<file path="config.mk">
export PLATFORM = ihp-sg13g2
export DESIGN_NAME = key_event
export DESIGN_NICKNAME = d
export VERILOG_FILES = /design/src/rtl/key_pkg.sv /design/src/rtl/sync_2ff.sv /design/src/rtl/key_event.sv
export SDC_FILE = /design/constraint.sdc
export NUM_CORES = 1
export LEC_CHECK = 0
export BUFFER_PORTS_ARGS = -buffer_cell sg13g2_buf_2
export CAP_MARGIN = 10
export CORE_MARGIN = 22
export CORE_UTILIZATION = 55
export CTS_CLUSTER_SIZE = 4
export DETAILED_ROUTE_END_ITERATION = 7
export GPL_TIMING_DRIVEN = 0
export HOLD_SLACK_MARGIN = 0.02
export PLACE_DENSITY_LB_ADDON = 0.25
export SYNTH_ARGS = -nofsm -noshare
export SYNTH_HDL_FRONTEND = slang
export SYNTH_SLANG_ARGS = --single-unit
</file>
<file path="constraint.sdc">
create_clock -name clk -period 2.1 [get_ports clk]
set_input_delay 0.21 -clock clk [delete_from_list [all_inputs] [get_ports clk]]
set_output_delay 0.21 -clock clk [all_outputs]
set_load 0.01 [all_outputs]
</file>
<file path="src/rtl/key_pkg.sv">
// Shared definitions for the stopwatch key path: FSM encoding and default hold timings.
package key_pkg;

    typedef enum logic [1:0] {
        ST_IDLE    = 2'd0,
        ST_PRESSED = 2'd1,
        ST_REPEAT  = 2'd2
    } key_state_e;

    // 1 s long-press threshold and 200 ms repeat period at 50 MHz.
    localparam int unsigned DEFAULT_LONG_CYCLES   = 50_000_000;
    localparam int unsigned DEFAULT_REPEAT_CYCLES = 10_000_000;

    function automatic int unsigned max_u(input int unsigned a, input int unsigned b);
        return (a > b) ? a : b;
    endfunction

endpackage

</file>
<file path="src/rtl/sync_2ff.sv">
// Two-flop synchroniser for a single asynchronous level, with a selectable reset level.
module sync_2ff #(
    parameter logic RESET_VAL = 1'b0
) (
    input  logic clk,
    input  logic rst_n,
    input  logic d_i,
    output logic q_o
);

    logic meta_q;
    logic sync_q;

    always_ff @(posedge clk or negedge rst_n) begin
        if (!rst_n) begin
            meta_q <= RESET_VAL;
            sync_q <= RESET_VAL;
        end else begin
            meta_q <= d_i;
            sync_q <= meta_q;
        end
    end

    assign q_o = sync_q;

endmodule

</file>
<file path="src/rtl/key_event.sv">
// Turns a debounced key level into registered press/release/short/long/repeat pulses.
module key_event
    import key_pkg::*;
#(
    parameter bit          ACTIVE_LOW    = 1'b1,
    parameter int unsigned LONG_CYCLES   = DEFAULT_LONG_CYCLES,
    parameter int unsigned REPEAT_CYCLES = DEFAULT_REPEAT_CYCLES
) (
    input  logic clk,
    input  logic rst_n,
    input  logic key_in,
    output logic key_held,
    output logic press_pulse,
    output logic release_pulse,
    output logic short_pulse,
    output logic long_pulse,
    output logic repeat_pulse
);

    localparam int unsigned CNT_W = $clog2(max_u(LONG_CYCLES, REPEAT_CYCLES));
    localparam logic [CNT_W-1:0] LONG_LAST   = CNT_W'(LONG_CYCLES - 1);
    localparam logic [CNT_W-1:0] REPEAT_LAST = CNT_W'(REPEAT_CYCLES - 1);
    localparam logic [CNT_W-1:0] CNT_ONE     = CNT_W'(1);

    generate
        if (LONG_CYCLES < 2) begin : g_bad_long
            $error("key_event: LONG_CYCLES must be at least 2");
        end
        if (REPEAT_CYCLES < 2) begin : g_bad_repeat
            $error("key_event: REPEAT_CYCLES must be at least 2");
        end
    endgenerate

    logic sync_level;
    logic p;

    // Reset the synchroniser to the released level so reset never looks like a press.
    sync_2ff #(
        .RESET_VAL (ACTIVE_LOW)
    ) u_sync (
        .clk   (clk),
        .rst_n (rst_n),
        .d_i   (key_in),
        .q_o   (sync_level)
    );

    assign p = sync_level ^ ACTIVE_LOW;

    key_state_e       state_q, state_d;
    logic [CNT_W-1:0] cnt_q, cnt_d;
    logic             held_q, held_d;
    logic             press_q, press_d;
    logic             release_q, release_d;
    logic             short_q, short_d;
    logic             long_q, long_d;
    logic             repeat_q, repeat_d;

    always_comb begin
        state_d   = state_q;
        cnt_d     = cnt_q;
        press_d   = 1'b0;
        release_d = 1'b0;
        short_d   = 1'b0;
        long_d    = 1'b0;
        repeat_d  = 1'b0;

        case (state_q)
            ST_IDLE: begin
                if (p) begin
                    state_d = ST_PRESSED;
                    cnt_d   = '0;
                    press_d = 1'b1;
                end
            end
            ST_PRESSED: begin
                // A release on the threshold edge wins: it is reported as short.
                if (!p) begin
                    state_d   = ST_IDLE;
                    cnt_d     = '0;
                    release_d = 1'b1;
                    short_d   = 1'b1;
                end else if (cnt_q == LONG_LAST) begin
                    state_d = ST_REPEAT;
                    cnt_d   = '0;
                    long_d  = 1'b1;
                end else begin
                    cnt_d = cnt_q + CNT_ONE;
                end
            end
            ST_REPEAT: begin
                if (!p) begin
                    state_d   = ST_IDLE;
                    cnt_d     = '0;
                    release_d = 1'b1;
                end else if (cnt_q == REPEAT_LAST) begin
                    cnt_d    = '0;
                    repeat_d = 1'b1;
                end else begin
                    cnt_d = cnt_q + CNT_ONE;
                end
            end
            default: begin
                state_d = ST_IDLE;
                cnt_d   = '0;
            end
        endcase

        held_d = (state_d != ST_IDLE);
    end

    always_ff @(posedge clk or negedge rst_n) begin
        if (!rst_n) begin
            state_q   <= ST_IDLE;
            cnt_q     <= '0;
            held_q    <= 1'b0;
            press_q   <= 1'b0;
            release_q <= 1'b0;
            short_q   <= 1'b0;
            long_q    <= 1'b0;
            repeat_q  <= 1'b0;
        end else begin
            state_q   <= state_d;
            cnt_q     <= cnt_d;
            held_q    <= held_d;
            press_q   <= press_d;
            release_q <= release_d;
            short_q   <= short_d;
            long_q    <= long_d;
            repeat_q  <= repeat_d;
        end
    end

    assign key_held      = held_q;
    assign press_pulse   = press_q;
    assign release_pulse = release_q;
    assign short_pulse   = short_q;
    assign long_pulse    = long_q;
    assign repeat_pulse  = repeat_q;

endmodule

</file>
## Word-level counts from Yosys, hierarchy flattened

Cells that the tools add are included.

| operators by class | value |
|---|---|
| $add $sub $neg | 1 |
| equality and inequality tests | 5 |
| mux-type cells | 22 |
| reductions and logical operators | 3 |

Operator list:

| kind | count |
|---|---|
| $mux 26 | 5 |
| $pmux 26 s3 | 1 |
| $add 26x1->26 const B | 1 |
| $eq 26x24->1 const B | 1 |
| $eq 26x26->1 const B | 1 |
| $mux 1 | 11 |
| $mux 2 | 4 |
| $pmux 2 s3 | 1 |
| $eq 2x1->1 const B | 1 |
| $eq 2x2->1 const B | 1 |
| $logic_not 2->1 | 1 |
| $ne 2x2->1 const B | 1 |
| $reduce_bool 2->1 | 1 |
| $reduce_or 2->1 | 1 |

| word-level totals | value |
|---|---|
| flip-flop bits (word level) | 36 |
| bits of input ports | 3 |
| output and inout bits | 6 |
| logic and storage cells | 41 |

## Logic depth before layout (Yosys ltp)

Gate-level depths: netlist of run 1.

| logic depth | value |
|---|---|
| depth after elaboration | 5 |
| mapped depth | 6 |
| gate-level depth less buffers | 5 |

## Hierarchy

Synthesis of run 1 repeated with hierarchy kept, for this count alone.

| unflattened totals | value |
|---|---|
| cells, all modules | 194 |
| area, all modules | 3316.4 um2 |

By module, submodules not included:

| module | times used | cells each | area an instance (um2) | sequential area each (um2) |
|---|---|---|---|---|
| key_event | 1 | 190 | 3203.9 | 1665.6 |
| sync_2ff | 1 | 4 | 112.5 | 98.0 |

## Least setup slack after synthesis of run 1

Ideal clock, no wire load.

| timing | value |
|---|---|
| kind | register -> register |
| start point | reg cnt_q[0] |
| end point | reg cnt_q[16] |
| library setup time | 131 ps |
| arrival time | 1127 ps |
| data required time | 1969 ps |
| slack | 842 ps |
| cell stages (with the launch flop) | 7 |
| path buffers | 1 |
| clock period less this slack | 1258 ps |
| cells stage by stage | dfrbpq_1 nand4_1 or3_2 buf_4 nor3_1 a21oi_1 nor3_1 |

| between the ends | value |
|---|---|
| word-level cells in the longest chain between the ends | 4 |
| elaborated cells between the ends (all ways) | 8 |
| those cells by class | add/sub (1); eq/ne (2); mux (5) |

RTL lines:

| what | line | source |
|---|---|---|
| start: declaration | key_event.sv:50 | `logic [CNT_W-1:0] cnt_q, cnt_d;` |
| start signal: assignment | key_event.sv:123 | `cnt_q <= cnt_d;` |
| $add 26x1->26, or another cell as far along | key_event.sv:87, key_event.sv:99 |  |
| $mux 26, on equally long branches | key_event.sv:95, key_event.sv:82 |  |
| $mux 26, on equally long branches | key_event.sv:91, key_event.sv:77 |  |
| $pmux 26 s3 (*) | key_event.sv:67 | `case (state_q)` |

Mark *: on every way between the ends. The rest lies on a longest branch, timed or not.
A chain may end at the register's enable or synchronous reset.

## Worst setup path in the final report of run 1

Same ends and word-level chain as after synthesis.

==> impl_metrics.tcl, run 1 <==
set metrics [dict create \
    clk_pin_slew_ns 0.04 \
    critPathMostFrequentCell "nor3_1" \
    worst_setup_path_start_kind "flip-flop" \
    netlist_instances 184 \
    worstPathArrival_ns 1.70 \
    power.leakage_nw 155.2 \
    reg2reg_depth 7 \
    synth.avg_cell_area_um2 17.54 \
    p_per_area_nw_per_um2 368.3 \
    outcome "finished, final reports clean" \
    die_w_um 120.6 \
    groute.usage.overall 0.05340 \
    drc_errors 0 \
    hold_viol_final 0 \
    synthesis.area_um2 3228 \
    ir_drop_mv 2.243 \
    die_area_um2 14550 \
    synth_area_leaders "dfrbpq_1, xnor2_1, nor2_1" \
    portBuffers 8 \
    cp_num_buf_inv 2 \
    wl_per_cell_um 24.23 \
    cts.sinks 36 \
    routed_wl_um 5161 \
    startpoint "cnt_q[0]" \
    core_um2 5770 \
    drv_fanout 0 \
    crit_type "reg2reg" \
    min_path_type "in2reg" \
    finalCritPeriodShare 0.7669 \
    postCtsSetupBuffers 0 \
    slew_headroom 0.8305 \
    power.switching_w 0.0001866 \
    cp_slowest_stage_delay_ns 0.34 \
    synth_top_cell_area_share 0.5464 \
    dp_slack_ns 0.5213 \
    fp-row-count 20 \
    synth.largest_area_cell "dfrbpq_1" \
    finalNetCount 214 \
    diodes 0 \
    vias_per_cell 6.601 \
    grt_pass1_vias 1347 \
    grt_pass1_wl_um 8352 \
    maxCapViolCount 0 \
    cts_made_buffers 9 \
    yosys_warnings 1 \
    taps 0 \
    ant_nets 0 \
    die_y_um 120.6 \
    antenna_found_initial 0 \
    place_area_um2 3358 \
    syn_to_final_growth_pct 8.769 \
    cts.repair.resized 0 \
    drive_above_1_share 0.09859 \
    overflow 0 \
    fmax_mhz 620.9 \
    cp_num_cells 7 \
    tightest_slew_ns 0.4249 \
    final_cell_area_um2 3511 \
    intPower_w 0.001106 \
    htreeDepth 3 \
    fin_crit_ns 1.611 \
    synth_seq_cells 36 \
    clk_latency_ns 0.22 \
    synth_top_cells_by_count "dfrbpq_1, nor2_1, xnor2_1" \
    worst_ep_required_time_ns 2.19 \
    first_pass_iters 4 \
    syn_nets 187 \
    synthDistinctLibCells 26 \
    setup_viol 0 \
    layout_setup_ws_ns 0.4894 \
    cts-root-buf "buf_4" \
    timing.hold.ws_ns 0.09670 \
    start_util 0.5594 \
    swShare 0.1443 \
    clockPowerShare 0.245 \
    worstSetupEndpointType "flip-flop" \
    path_cells "nand4_1, or3_2, buf_4, buf_1, nor3_1, a21oi_1, nor3_1" \
    cp_max_fo 8 \
    yosysMostFrequentCell "dfrbpq_1" \
    slowest_stage "nand4_1" \
    cts_hold_buf 0 \
    r2r-end "cnt_q[16]" \
    rsz0062_at_grt "no" \
    seq_power_share 0.726 \
    vias 1406 \
    clockBufferDepth 2 \
    grt_max_degree 9 \
    crit_end "cnt_q[16]" \
    reg2reg_slack_ns 0.49 \
    maxSlewViolCount 0 \
    cts_tree "done" \
    p_comb_frac 0.029 \
    fin_skew_ns 0.007013 \
    reg2reg_from "cnt_q[0]" \
    ys_seq_area_frac 0.5464 \
    io_pins 9 \
    place.gp.congestion 0.4671 \
    dr.first_iter.drc_count 85 \
    synthFlopType "dfrbpq_1" \
    crit_family "simple AND/OR/NAND/NOR gates" \
    utilization 0.6085 \
    setup-tns-final_ns 0 \
    place_hpwl_um 3680 \
]
## registers in the layout (all words and copies together) (netlist names)
register	cells
cnt_q	26
key_held	1
long_pulse	1
press_pulse	1
release_pulse	1
repeat_pulse	1
short_pulse	1
state_q	2
u_sync.meta_q	1
u_sync.q_o	1
## metal layers
metal / wire, um / track usage / share of wire / vias up
Metal1: - / - / - / 723
Metal2: 2758 / 0.1424 / 0.53 / 637
Metal3: 2180 / 0.07760 / 0.42 / 46
Metal4: 222 / 0.002346 / 0.043 / 0
Metal5: 0 / 0 / 0 / -
## worst min path at each step
stage / depth (start not counted) / startpoint / endpoint
after floorplan: 0 / u_sync.meta_q / u_sync.q_o
after global placement: 0 / u_sync.meta_q / u_sync.q_o
after detailed placement: 0 / u_sync.meta_q / u_sync.q_o
after CTS: 2 / key_in / u_sync.meta_q
after global routing: 2 / key_in / u_sync.meta_q
final: 2 / key_in / u_sync.meta_q
## cell type report
cell class                      count  area [um2]
Fill cell                         295        2259
Sequential cell                    36        1764
Multi-Input combinational cell    136        1383
Clock buffer                        9       130.6
Timing Repair Buffer               16       130.6
Buffer                              5       43.55
Inverter                            7       38.10
Clock inverter                      4       21.77
## stage by stage
stage               power [W]  cells
finish               0.001293    213
global route         0.001331    213
CTS                  0.001301    213
detailed placement  0.0009864    200
global placement    0.0009819    192
floorplan           0.0009646    184
## layout by cell type, fill, tap and decap left out, drive strengths merged
master	instances
dfrbpq	36
nor2	30
buf	30
xnor2	19
nand2	15
inv	11
nand4	11
nor4	11
o21ai	8
nor3	8
xor2	6
nand2b	5
a21oi	5
nand3	4
and4	4
nor2b	2
or3	2
and2	1
or4	1
or2	1
a221oi	1
a21o	1
and3	1
## cells by family after synthesis
logic type	after synthesis	share of synthesized area
simple gates	96	0.2709
xor+xnor	25	0.1124
compound gates	15	0.04497
flops	36	0.5464
buf+inv	12	0.02530
## worst reg2reg max path, stage by stage (launching register included)
cell      delay, ns
dfrbpq_1       0.24
nand4_1        0.34
or3_2          0.27
buf_4          0.09
buf_1          0.15
nor3_1         0.19
a21oi_1        0.11
nor3_1         0.10
## power groups by stage
| stage | registers (W) | clock network [W] | logic, W |
|---|---|---|---|
| floorplan | 0.000949 | 0 | 0.0000151 |
| global placement | 0.000949 | 0 | 0.0000332 |
| detailed placement | 0.000949 | 0 | 0.0000373 |
| CTS | 0.000938 | 0.000325 | 0.0000376 |
| global route | 0.000939 | 0.000352 | 0.0000411 |
| finish | 0.000939 | 0.000317 | 0.0000371 |
Power figures use the tool's default switching activity.
==> run 2: changes to the inputs <==
- ABC_AREA: unset -> 1
- CORE_UTILIZATION: 55 -> 53
- clock period: 2.1 -> 1.36 ns (I/O delays scaled with it)
==> run 2 against run 1 <==
Compared with the run above:
- the flow now finishes with violations (setup timing)
- worst hold slack better by 0.10 ns
- sequential share of layout area is 1.4 points lower
- via count is 5.8% higher
- final cell count is 21% higher
- fmax is 18% higher
- clock-buffer cell count stayed put
- synthesized cell count is 16% higher
- largest cell class unchanged
==> impl_metrics.tcl, run 2 <==
set metrics [dict create \
    setup_viol 2 \
    worst_ep_required_time_ns 1.47 \
    largest_registers "cnt_q x26, state_q x2" \
    worstPathArrival_ns 1.47 \
    taps 0 \
    die_area_um2 14720 \
    crit_family "simple AND/OR/NAND/NOR gates" \
    ys_seq_area_frac 0.5564 \
    grt_pass1_vias 1420 \
    drive_above_1_share 0.1595 \
    wl_per_cell_um 19.76 \
    crit_type "reg2reg" \
    reg2reg_from "cnt_q[2]" \
    place_hpwl_um 3594 \
    dr.first_iter.drc_count 76 \
    yosys_warnings 1 \
    cts.sinks 36 \
    clk_pin_slew_ns 0.04 \
    cts-root-buf "buf_4" \
    htreeDepth 3 \
    layout_commonest_cell "nor2_1" \
    worstSetupEndpointType "flip-flop" \
    setup-tns-final_ns -0.004981 \
    start_util 0.5459 \
    overflow 0 \
    diodes 0 \
    worst_setup_path_start_kind "flip-flop" \
    portBuffers 8 \
    cts_tree "done" \
    hold_viol_final 0 \
    power.switching_w 0.0003525 \
    synthesis.area_um2 3170 \
    fin_crit_ns 1.363 \
    cp_slowest_stage_delay_ns 0.20 \
    largest-register "cnt_q" \
    cts_made_buffers 9 \
    io_pins 9 \
    clockBufferDepth 2 \
    syn_to_final_growth_pct 14.54 \
    yosysMostFrequentCell "nor2_1" \
    reg2reg_depth 11 \
    path_cells "nand2_2, nor2_2, nand2_2, nor3_2, nand4_1, buf_4, buf_1, nor2_2, nand3_1, nand2_1, nor2_1" \
    cp_max_fo 5 \
    ir_drop_mv 4.938 \
    first_pass_iters 4 \
    seq_power_share 0.703 \
    min_from "u_sync.meta_q" \
    die_y_um 121.3 \
    drc_errors 0 \
    place_area_um2 3300 \
    synth_area_leaders "dfrbpq_1, nor2_1, nand2_1" \
    swShare 0.1640 \
    largest_register_ff_count 26 \
    tightest_slew_ns 0.2897 \
    holdPathEnd "u_sync.q_o" \
    timing.hold.ws_ns 0.1980 \
    syn_nets 216 \
    fp-row-count 20 \
    fmax_mhz 733.6 \
    min_path_type "reg2reg" \
    p_comb_frac 0.068 \
    ant_nets 0 \
    synthFlopType "dfrbpq_1" \
    violations "setup timing" \
    antenna_found_initial 0 \
    place.gp.congestion 0.4732 \
    die_w_um 121.3 \
    routed_wl_um 5078 \
    synth.largest_area_cell "dfrbpq_1" \
    wl_metal4_um 189 \
    finalNetCount 258 \
    clockPowerShare 0.228 \
    maxCapViolCount 0 \
    synth_top_cell_area_share 0.5564 \
    synthDistinctLibCells 21 \
    outcome "finished, violations left" \
    route.metal3.wl_um 2260 \
    layout_setup_ws_ns -0.003055 \
    drv_fanout 0 \
    min_path_cells 0 \
    slowest_stage "dfrbpq_2" \
    final_cell_area_um2 3631 \
    synth_seq_cells 36 \
    synth_top_cells_by_count "nor2_1, dfrbpq_1, nand2_1" \
    synth.avg_cell_area_um2 14.88 \
    power.leakage_nw 149.3 \
    r2r-end "cnt_q[23]" \
    reg2reg_slack_ns -0.003 \
    finalCritPeriodShare 1.002 \
    clk_latency_ns 0.23 \
    maxSlewViolCount 0 \
    cp_num_buf_inv 2 \
    vias 1488 \
    grt_max_degree 9 \
    vias_per_cell 5.790 \
    grt_pass1_wl_um 8042 \
    intPower_w 0.001797 \
    p_per_area_nw_per_um2 591.9 \
    mostFrequentLayoutCells "nor2_1, inv_1, nand2_1, dfrbpq_1, buf_1" \
    wl_metal2_um 2628 \
    slew_headroom 0.8844 \
    fin_skew_ns 0.006575 \
    core_um2 5806 \
    netlist_instances 213 \
    groute.usage.overall 0.05142 \
    rsz0062_at_grt "yes" \
]
[run 2: changes by cell type in the layout (fill, tap and decap cells not counted), moves of 5 or more]
cell      delta
a21oi_1      +5
buf_1        +5
dfrbpq_1     -5
dfrbpq_2     +5
inv_1       +22
nand2_1     +17
nand3_1      +7
nand4_1      -6
nor2_1      +10
nor3_1       +5
nor4_1       -8
xnor2_1     -19
xor2_1       -5
[run 2: per-layer routing]
metal	global-route usage	share of wire	up-vias
Metal1	-	-	794
Metal2	0.1376	0.52	652
Metal3	0.07627	0.45	42
Metal4	0	0.037	0
Metal5	0	0	-
[run 2: what timing repair did]
action / CTS / global route
hold buffers: 1 / 0
pin swaps: 1 / 10
resized for setup: 0 / 15
setup endpoints to repair: 8 / 16
cloned: 0 / 0
setup buffers: 3 / 11
hold endpoints to repair: 1 / 0
[run 2: worst max path at each step]
stage	startpoint	to	slack [ns]	cells past startpoint
floorplan	cnt_q[2]	cnt_q[22]	0.17	9
global placement	cnt_q[1]	cnt_q[22]	-0.09	9
detailed placement	cnt_q[1]	cnt_q[22]	-0.12	9
CTS	cnt_q[1]	cnt_q[22]	-0.009	10
global route	cnt_q[20]	cnt_q[19]	-0.09	10
finish	cnt_q[2]	cnt_q[23]	-0.003	11
[run 2: area by class of cell]
| cell class | count | area, um2 |
|---|---|---|
| sequential | 36 | 1773 |
| clock buffer | 9 | 130.6 |
| clock inverter | 4 | 21.77 |
| fill | 310 | 2175 |
| multi-input combinational | 147 | 1272 |
| timing repair buffer | 31 | 268.5 |
| inverter | 30 | 165.1 |
[run 2: logic make-up (layout without fill, tap and decap cells)]
logic type | Yosys count | after routing | synth area share
buffers and inverters | 30 | 74 | 0.05152
DFF | 36 | 36 | 0.5564
AOI/OAI and AO/OA | 16 | 16 | 0.04635
xor gates and xnor gates | 1 | 1 | 0.004579
and+or+nand+nor | 130 | 130 | 0.3412
[run 2: worst register-to-register path, stage delays in order (launching register included)]
cell,delay (ns)
dfrbpq_2,0.20
nand2_2,0.06
nor2_2,0.08
nand2_2,0.09
nor3_2,0.17
nand4_1,0.16
buf_4,0.13
buf_1,0.08
nor2_2,0.11
nand3_1,0.10
nand2_1,0.05
nor2_1,0.03
[run 2: stage by stage]
stage	instances	setup slack (ns)	total power [W]	utilization
after floorplan	213	0.1692	0.001596	-
after global placement	221	-0.09387	0.001646	0.5584
after detailed placement	229	-0.1231	0.001654	0.5684
after CTS	246	-0.008570	0.002149	0.6028
after global routing	257	-0.08793	0.002232	0.6253
final	257	-0.003055	0.002149	0.6253
[run 2: power groups by stage]
stage	combinational [W]	clock (W)	sequential, W
final	0.000147	0.000491	0.00151
after global placement	0.000127	0	0.00152
after CTS	0.000139	0.000507	0.00150
after global routing	0.000166	0.000553	0.00151
after floorplan	0.0000770	0	0.00152
after detailed placement	0.000135	0	0.00152
